$ cat config.mk
export PLATFORM = ihp-sg13g2
export DESIGN_NAME = uart_rx_ctrl
export DESIGN_NICKNAME = d
export VERILOG_FILES = /design/src/rtl/uart_rx_ctrl.sv
export SDC_FILE = /design/constraint.sdc
export NUM_CORES = 1
export LEC_CHECK = 0
export BUFFER_PORTS_ARGS = -buffer_cell sg13g2_buf_2
export CORE_MARGIN = 20
export CORE_UTILIZATION = 35
export CTS_CLUSTER_SIZE = 8
export DETAILED_ROUTE_END_ITERATION = 8
export SKIP_CTS_REPAIR_TIMING = 1
export SYNTH_ARGS = -nofsm -noshare
export SYNTH_HDL_FRONTEND = slang
export SYNTH_SLANG_ARGS = --single-unit
$ cat constraint.sdc
create_clock -name i_clk -period 1.28 [get_ports i_clk]
set_input_delay 0.128 -clock i_clk [delete_from_list [all_inputs] [get_ports i_clk]]
set_output_delay 0.128 -clock i_clk [all_outputs]
set_load 0.01 [all_outputs]
$ cat src/rtl/uart_rx_ctrl.sv
// rtl/uart_rx_ctrl.sv - UART receive sequencer: line-idle sync, byte FIFO, threshold/timeout/overrun status
// Build option UART_RX_CTRL_OVERWRITE_EN: an overrun byte replaces the oldest entry instead of being dropped.
module uart_rx_ctrl #(
  parameter int DEPTH       = 16,
  parameter int AW          = 4,
  parameter int THRESH      = 8,
  parameter int SYNC_CYCLES = 16,
  parameter int TO_CYCLES   = 704
) (
  input  logic        i_clk,
  input  logic        i_rst_n,
  input  logic        i_enable,
  input  logic        i_rx_line,
  input  logic [7:0]  i_rx_data,
  input  logic        i_rx_load,
  output logic        o_rx_clear,
  input  logic        i_rd_en,
  output logic [7:0]  o_rd_data,
  output logic        o_empty,
  output logic        o_full,
  output logic [AW:0] o_level,
  output logic        o_thresh_irq,
  output logic        o_timeout_irq,
  output logic        o_overrun,
  input  logic        i_ovr_clr
);

  localparam int SW = $clog2(SYNC_CYCLES + 1);
  localparam int TW = $clog2(TO_CYCLES + 1);

  typedef enum logic [1:0] {ST_OFF = 2'd0, ST_SYNC = 2'd1, ST_RUN = 2'd2} state_t;

  state_t        r_state, w_state_nxt;
  logic [SW-1:0] r_sync_cnt;
  logic [7:0]    r_mem [DEPTH];
  logic [AW-1:0] r_wr_ptr, r_rd_ptr;
  logic [AW:0]   r_level;
  logic [TW-1:0] r_to_cnt;
  logic          r_overrun;
  logic [7:0]    r_rd_data;

  logic w_flush, w_run, w_full, w_empty, w_sync_done;
  logic w_wr, w_rd, w_ovr_evt, w_ovw, w_to_max;

  assign w_run       = (r_state == ST_RUN);
  assign w_flush     = !i_enable || (r_state == ST_OFF);
  assign w_full      = (r_level == (AW+1)'(DEPTH));
  assign w_empty     = (r_level == '0);
  assign w_sync_done = i_rx_line && (r_sync_cnt == SW'(SYNC_CYCLES - 1));
  assign w_to_max    = (r_to_cnt == TW'(TO_CYCLES - 1));

  // A pop frees a slot in the same cycle, so a push at Full is legal alongside RdEn.
  assign w_wr      = !w_flush && w_run && i_rx_load && (!w_full || i_rd_en);
  assign w_rd      = !w_flush && i_rd_en && !w_empty;
  assign w_ovr_evt = !w_flush && w_run && i_rx_load && w_full && !i_rd_en;

`ifdef UART_RX_CTRL_OVERWRITE_EN
  assign w_ovw = w_ovr_evt;
`else
  assign w_ovw = 1'b0;
`endif

  always_comb begin
    w_state_nxt = r_state;
    case (r_state)
      ST_OFF:  w_state_nxt = ST_SYNC;
      ST_SYNC: if (w_sync_done) w_state_nxt = ST_RUN;
      ST_RUN:  w_state_nxt = ST_RUN;
      default: w_state_nxt = ST_OFF;
    endcase
    if (!i_enable) w_state_nxt = ST_OFF;
  end

  always_ff @(posedge i_clk or negedge i_rst_n) begin
    if (!i_rst_n) r_state <= ST_OFF;
    else          r_state <= w_state_nxt;
  end

  always_ff @(posedge i_clk or negedge i_rst_n) begin
    if (!i_rst_n)                              r_sync_cnt <= '0;
    else if (r_state != ST_SYNC || !i_rx_line) r_sync_cnt <= '0;
    else                                       r_sync_cnt <= r_sync_cnt + SW'(1);
  end

  always_ff @(posedge i_clk) begin
    if (w_wr || w_ovw) r_mem[r_wr_ptr] <= i_rx_data;
  end

  always_ff @(posedge i_clk or negedge i_rst_n) begin
    if (!i_rst_n) begin
      r_wr_ptr  <= '0;
      r_rd_ptr  <= '0;
      r_level   <= '0;
      r_rd_data <= '0;
    end else if (w_flush) begin
      r_wr_ptr <= '0;
      r_rd_ptr <= '0;
      r_level  <= '0;
    end else begin
      if (w_wr || w_ovw) r_wr_ptr <= r_wr_ptr + AW'(1);
      if (w_rd || w_ovw) r_rd_ptr <= r_rd_ptr + AW'(1);
      if (w_rd)          r_rd_data <= r_mem[r_rd_ptr];
      if (w_wr && !w_rd)      r_level <= r_level + (AW+1)'(1);
      else if (w_rd && !w_wr) r_level <= r_level - (AW+1)'(1);
    end
  end

  always_ff @(posedge i_clk or negedge i_rst_n) begin
    if (!i_rst_n)       r_overrun <= 1'b0;
    else if (w_flush)   r_overrun <= 1'b0;
    else if (w_ovr_evt) r_overrun <= 1'b1;
    else if (i_ovr_clr) r_overrun <= 1'b0;
  end

  // Saturates at the terminal value so the irq stays up until something clears the count.
  always_ff @(posedge i_clk or negedge i_rst_n) begin
    if (!i_rst_n)                                    r_to_cnt <= '0;
    else if (w_flush || i_rx_load || w_rd || w_empty) r_to_cnt <= '0;
    else if (w_run && !w_to_max)                      r_to_cnt <= r_to_cnt + TW'(1);
  end

  assign o_rx_clear    = !w_run;
  assign o_rd_data     = r_rd_data;
  assign o_empty       = w_empty;
  assign o_full        = w_full;
  assign o_level       = r_level;
  assign o_thresh_irq  = (r_level >= (AW+1)'(THRESH));
  assign o_timeout_irq = w_to_max;
  assign o_overrun     = r_overrun;

endmodule

==> results of run 1 <==
==> layer usage <==
metal   up-vias  track usage [%]  part of all wire (%)
Metal5        -                0                 0.044
Metal4        3           0.1562                  0.92
Metal3       42            10.22                    47
Metal2     2236            12.64                    52
Metal1     2721                -                     -
==> worst max-delay path by stage <==
| stage | startpoint | slack [ns] | cells past startpoint | endpoint |
|---|---|---|---|---|
| 6_report | o_level[1] | -0.09 | 8 | o_level[3] |
| 2_1_floorplan | o_level[0] | -0.08 | 10 | o_level[2] |
| 3_3_place_gp | r_state[1] | -0.05 | 7 | r_mem[9][1] |
| 3_5_place_dp | r_state[1] | -0.07 | 7 | r_mem[13][7] |
| 5_1_grt | o_level[1] | -0.17 | 8 | o_level[3] |
| 4_1_cts | r_state[1] | -0.09 | 7 | r_mem[9][1] |
==> worst register-to-register path: cells and delay by family, from the launching register on <==
family | cells | stage delay [ns]
buffers and inverters | 2 | 0.21
AOI/OAI and AO/OA | 2 | 0.16
muxes | 1 | 0.14
and+or+nand+nor | 3 | 0.57
DFF | 1 | 0.18
==> logic make-up (layout without fill, tap and decap cells) <==
kind of cell / after synthesis / after routing
xor gates and xnor gates: 22 / 22
DFF: 167 / 167
muxes: 175 / 175
other: 1 / 128
buffers and inverters: 65 / 227
and+or+nand+nor: 131 / 131
AOI/OAI and AO/OA: 36 / 36
==> area by class of cell <==
type                       instances  share of cell area, %
sequential                       167                  44.31
multi-input combinational        364                  30.92
inverter                           9                 0.2652
clock inverter                     7                 0.2062
tie                              128                  5.028
timing repair buffer             162                  11.13
clock buffer                      49                  8.142
==> layout by cell type (no fill, tap or decap), drive strengths merged <==
cell	Yosys	layout
buf	56	202
nand3	13	13
nand4	4	4
nor4	5	5
and3	2	2
a21oi	16	16
xor2	13	13
o21ai	16	16
xnor2	9	9
mux2	145	145
dfrbpq	167	167
nand2b	11	11
nand3b	1	1
a21o	3	3
dlygate4sd3	0	9
tiehi	1	128
nor2	39	39
inv	9	16
nor3	10	10
a22oi	1	1
nand2	24	24
mux4	30	30
or2	3	3
nor2b	15	15
or4	4	4
==> state kept, by name (all words and copies together) (netlist names) <==
name,count
r_rd_ptr,4
r_to_cnt,10
r_wr_ptr,4
r_state,2
o_level,5
r_sync_cnt,5
r_mem,128
o_overrun,1
o_rd_data,8
==> report_power, final <==
group / internal (mW) / switching (mW)
logic: 0.217 / 0.244
registers: 7.12 / 0.0170
clock network: 3.72 / 1.73
total: 11.1 / 1.99
==> stage by stage <==
| stage | util (%) | worst slack [ns] | instance area [sq um] | setup TNS (ns) | hold WS, ns |
|---|---|---|---|---|---|
| finish | 46.51 | -0.08917 | 18470 | -1.256 | 0.01668 |
| global route | 46.51 | -0.1736 | 18470 | -8.259 | 0.01207 |
| CTS | 44.96 | -0.09096 | 17860 | -4.211 | -0.06498 |
| detailed placement | 41.08 | -0.06566 | 16320 | -2.072 | 0.2951 |
| global placement | 41.08 | -0.05049 | 16320 | -1.115 | 0.2934 |
| floorplan | - | -0.08067 | 15260 | -0.2191 | 0.2126 |
==> results.md, run 1 <==
* Unrepaired setup endpoints after global routing: yes
* WP data required at ~1.5 ns
* Initial core utilization at 36.08%
* CP arrival at between 1.5 and 2 ns
* Register area at between 0.008 and 0.009 sq mm
* Die height at 242.4 um
* Num CTS Buffers at between 40 and 50
* Clk_skew at ~0.0085 ns
* Core area at approximately 0.040 sq mm
* Max Freq at between 0.7 and 0.8 GHz
* First-pass GRT wire length at 37.63 mm
* CTS max path bufs at 3
* Initial antenna violation count at 0
* Period utilization at 107.0%
* Post-route antenna net violation count at 0
* Number of diodes at 0
* Cell area after synthesis at ~0.014 sq mm
* Worst Tran Pin Value at between 0.3 and 0.4 ns
* Endpoints failing hold at 0
* Sequential-to-total area share from yosys stat at about 57%
* Share of cells above drive strength 1 at 19.07%
* Layout Cells excl Fill at between 800 and 900
* Fin crit period at roughly 1.4 ns
* Filler cells at 2207
* R2r endpoint: o_level[3]
* Die area at 0.05874 sq mm
* Main combinational cell family by area after synthesis: multiplexers
* Largest cells by area after synthesis: dfrbpq_1 57%, mux2_1 18%, mux4_1 8.0%
* I/O pin count at 34
* Vias in the first global route at 5376
* Worst path buffer plus inverter count at 2
* WL per Instance at about 29 um
* Area growth, synth to finish at 28.90%
* Hold Crit Start: i_rx_data[3]
* Seq cells post-synth at between 150 and 200
* Top cells by count, synth: 167 x dfrbpq_1, 145 x mux2_1, 39 x nor2_1
* Synth Warn # at 1
* Max-slew violation count at 0
* H-tree depth at 5
* Total wire length at roughly 25 mm
* Worst relative slew slack at 86.39%
* Metal2 wire length at between 10 and 15 mm
* VDD IR max at between 10 and 15 mV
* Setup Viol. Count Final at 38
* Gr ovfl total at 0
* CP delay by family, top: simple AND/OR/NAND/NOR gates
* CTS tree: done
* Outcome: finished with violations
* Row cnt at 52
* Root Driver: buf_8
* Cells after DPL at 804
* Max-fanout violation count at 1
* Synth Flop Type: dfrbpq_1
* Critical-path top delay cell: or4_1
* Xor and xnor area share after synthesis at roughly 2.2%
* Final worst setup slack at -0.08917 ns
* Compound-Gate Fraction of Synth Area at 2.367%
* Endpoint class of the critical path: flip-flop
* CP Class: flip-flop to flip-flop
* Half-perimeter wire length after placement at 17.97 mm
* Hold Path Sink: r_mem[14][3]
* GP Congestion at around 0.47
* CP Cell Sequence: or4_1, buf_1, o21ai_1, nand3_1, buf_4, mux2_1, or4_1, o21ai_1
* Mux contribution to synthesized area at about a quarter
* Metal4 wire length at approximately 230 um
* Top cell type's share of synthesized area at 57.08%
* Post-synthesis simple-gate area fraction at 8.077%
* Hold crit path type: input port to flip-flop
* Worst-path fanout max at 3
* DRT iter0 DRCs at 190
* Clock Latency Late Sink at ~0.37 ns
* Tapcells at 0
* Largest net degree at the start of global routing at 17
* Pre-antenna DRT Iters at 4
* Count leader, synth: dfrbpq_1
* Syn_area_per_cell at between 20 and 25 sq um
* Die width at roughly 240 um
* Startpoint types: flip-flop
* Leak Pwr at ~1500 nW
* Biggest cell delay along the critical path at approximately 0.24 ns
* Final nets at about 900
* R2R depth at 8
* Total of max-cap violations at 0
* Flop2flop setup slack at -0.09 ns
* Failing checks: fanout limit, setup timing
* R2R Path Start: o_level[1]
* Footprint of the multi-input gates at between 0.005 and 0.006 sq mm
* Post-DR vias/cell at between 5 and 6
* DR WL Metal3 at roughly 12 mm
* Count of different cell masters after synthesis at 31
* Clock transition at path regs at approximately 0.030 ns
* Min-Delay Path Depth at 2
* Drt drc at 0
* Total power per unit cell area at 706.0 mW/mm^2
* Vias at around 5000
* Total Routing Usage GR at under 10%
* Leading area contributor after synthesis: dfrbpq_1
* PortBufs at 33
* Total power at about 13 mW
* Sinks on Clock Net at 167
* Gate Count Post-Synth at about 600
Note: power is estimated with default switching activity, not from simulation.
==> run 2: changes to the inputs <==
--- a/config.mk
+++ b/config.mk
@@ -10,6 +10,7 @@
 export CORE_UTILIZATION = 35
 export CTS_CLUSTER_SIZE = 8
 export DETAILED_ROUTE_END_ITERATION = 8
+export PLACE_DENSITY = 0.56
 export SKIP_CTS_REPAIR_TIMING = 1
 export SYNTH_ARGS = -nofsm -noshare
 export SYNTH_HDL_FRONTEND = slang
==> results.md, run 2 (synthesis gave the netlist of run 1 again) <==
* Sinks on Clock Net at 167 (unchanged)
* Finished Core Util at 45.70% (-0.81 points)
* Metal4 wire length at 185 um (-21%)
* Fin crit period at 1.371 ns (+0.002223 ns)
* Tapcells at 0 (unchanged)
* CP arrival at 1.62 ns (about the same)
* Number of diodes at 0 (unchanged)
* Max-fanout violation count at 1 (unchanged)
* Endpoint class of the critical path: flip-flop
* Register area at 0.008187 sq mm (unchanged)
* Footprint of the multi-input gates at 0.005712 sq mm (unchanged)
* Failing checks: fanout limit, setup timing
* Reg with most FFs: r_mem
* Filler cells at 2235 (+1.3%)
* Leak Pwr at 1478 nW (+0.70%)
* Largest net degree at the start of global routing at 17 (unchanged)
* Drt drc at 0 (unchanged)
* CTS tree: done
* Commonest non-fill, non-tap cell in the layout: dfrbpq_1
* Die height at 242.4 um (unchanged)
* Final worst setup slack at -0.09140 ns (-0.002223 ns)
* Vias at 5038 (+0.72%)
* Initial antenna violation count at 0 (unchanged)
* Clk_skew at 0.01405 ns (+0.005577 ns)
* Worst path buffer plus inverter count at 2 (unchanged)
* Hold crit path type: input port to flip-flop
* Pre-antenna DRT Iters at 4 (unchanged)
* Largest register FFs at 128 (unchanged)
* Biggest cell delay along the critical path at 0.25 ns (about the same)
* Critical-path top delay cell: or4_1
* Commonest non-fill, non-tap cells in the layout: 164 x dfrbpq_1, 145 x mux2_1, 128 x tiehi
* Die area at 0.05874 sq mm (unchanged)
* First-pass GRT wire length at 39.51 mm (+5.0%)
* Setup Viol. Count Final at 79 (+110%)
* Max Freq at 0.7292 GHz (-0.16%)
* Worst relative slew slack at 86.35% (about the same)
* Num CTS Buffers at 49 (unchanged)
* Row cnt at 52 (unchanged)
* H-tree depth at 5 (unchanged)
* Total of max-cap violations at 0 (unchanged)
* Core area at 0.03972 sq mm (unchanged)
* Worst-path fanout max at 7 (+4)
* Layout Cells excl Fill at 868 (-2.0%)
* Setup TNS at -1.978 ns (-0.7227 ns)
* DR WL Metal3 at 11.80 mm (-1.5%)
* Cells after DPL at 794 (-1.2%)
* Unrepaired setup endpoints after global routing: yes
* Vias in the first global route at 5398 (+0.41%)
* Max-slew violation count at 0 (unchanged)
* VDD IR max at 8.796 mV (-22%)
* Period utilization at 107.1% (+0.17 points)
* Startpoint types: flip-flop
* GP Congestion at 0.4705 (-0.88%)
* Half-perimeter wire length after placement at 18.72 mm (+4.2%)
* Root Driver: buf_8
* Share of cells above drive strength 1 at 18.09% (-0.99 points)
* Post-DR vias/cell at 5.804 (+2.8%)
* CP Class: flip-flop to flip-flop
* WL per Instance at 29.84 um (+4.6%)
* Total Routing Usage GR at 5.979% (+0.28 points)
* Total wire length at 25.90 mm (+2.5%)
* Worst Tran Pin Value at 0.3423 ns (+0.001068 ns)
* DRT iter0 DRCs at 181 (-4.7%)
* Die width at 242.4 um (unchanged)
* Clock Latency Late Sink at 0.38 ns (about the same)
* Area growth, synth to finish at 26.65%
* CP Cell Sequence: or4_1, nand2b_2, buf_2, nand3_1, and3_2, buf_1, nor3_1, a21o_1
* Total power per unit cell area at 717.3 mW/mm^2 (+1.6%)
* Metal2 wire length at 13.91 mm (+6.7%)
* Gr ovfl total at 0 (unchanged)
* PortBufs at 33 (unchanged)
* Clock transition at path regs at 0.03 ns (about the same)
* CTS max path bufs at 3 (unchanged)
* Outcome: finished with violations
* CP delay by family, top: simple AND/OR/NAND/NOR gates
* I/O pin count at 34 (unchanged)
* Final nets at 877 (-2.1%)
* WP data required at 1.53 ns (about the same)
* Endpoints failing hold at 0 (unchanged)
* Post-route antenna net violation count at 0 (unchanged)
* Initial core utilization at 36.08% (unchanged)
## run 2: per-layer routing
metal	track usage, %	part of all wire [%]	up-vias
Metal5	0	0	-
Metal4	0	0.71	0
Metal3	9.932	46	36
Metal2	14.44	54	2321
Metal1	-	-	2681
## run 2: area by class of cell
cell class                      instances  share of cell area (%)
Inverter                                9                  0.2699
Timing Repair Buffer                  143                   9.506
Clock inverter                          7                  0.2099
Tie cell                              128                   5.118
Clock buffer                           50                   8.327
Sequential cell                       167                   45.10
Multi-Input combinational cell        364                   31.47
## run 2: power breakdown
group,internal (mW),switching [mW]
Sequential,7.12,0.0142
Combinational,0.200,0.244
Clock,3.73,1.72
Total,11.0,1.97
## run 2: worst register-to-register path, stage by stage, from the launching register on
cell and delay (ns):
dfrbpq_1 0.17, or4_1 0.25, nand2b_2 0.18, buf_2 0.11
nand3_1 0.09, and3_2 0.22, buf_1 0.10, nor3_1 0.04
a21o_1 0.11
## run 2: through the flow
stage	hold WS [ns]	area, sq um	power (mW)	worst slack [ns]
after CTS	-0.06402	17650	13.07	-0.1163
final	0.01043	18150	13.02	-0.09140
after global routing	0.003305	18150	13.38	-0.1788
after floorplan	0.2126	15260	7.459	-0.08067
after global placement	0.2795	16100	7.609	-0.07619
after detailed placement	0.2905	16100	7.614	-0.1076
## run 2: path summary, 6_finish.rpt
kind                       slack (ns)  cells past startpoint           end          from
setup / recovery                -0.09                      8    o_level[0]    o_level[2]
hold / removal                   0.01                      3    o_level[4]       i_rd_en
min in group asynchronous        0.02                      1    o_level[3]       i_rst_n
hold reg to reg                  0.29                      2  o_rd_data[6]  o_rd_data[6]
setup reg to reg                -0.09                      8    o_level[0]    o_level[2]
max in group asynchronous        0.85                      2   r_wr_ptr[2]       i_rst_n
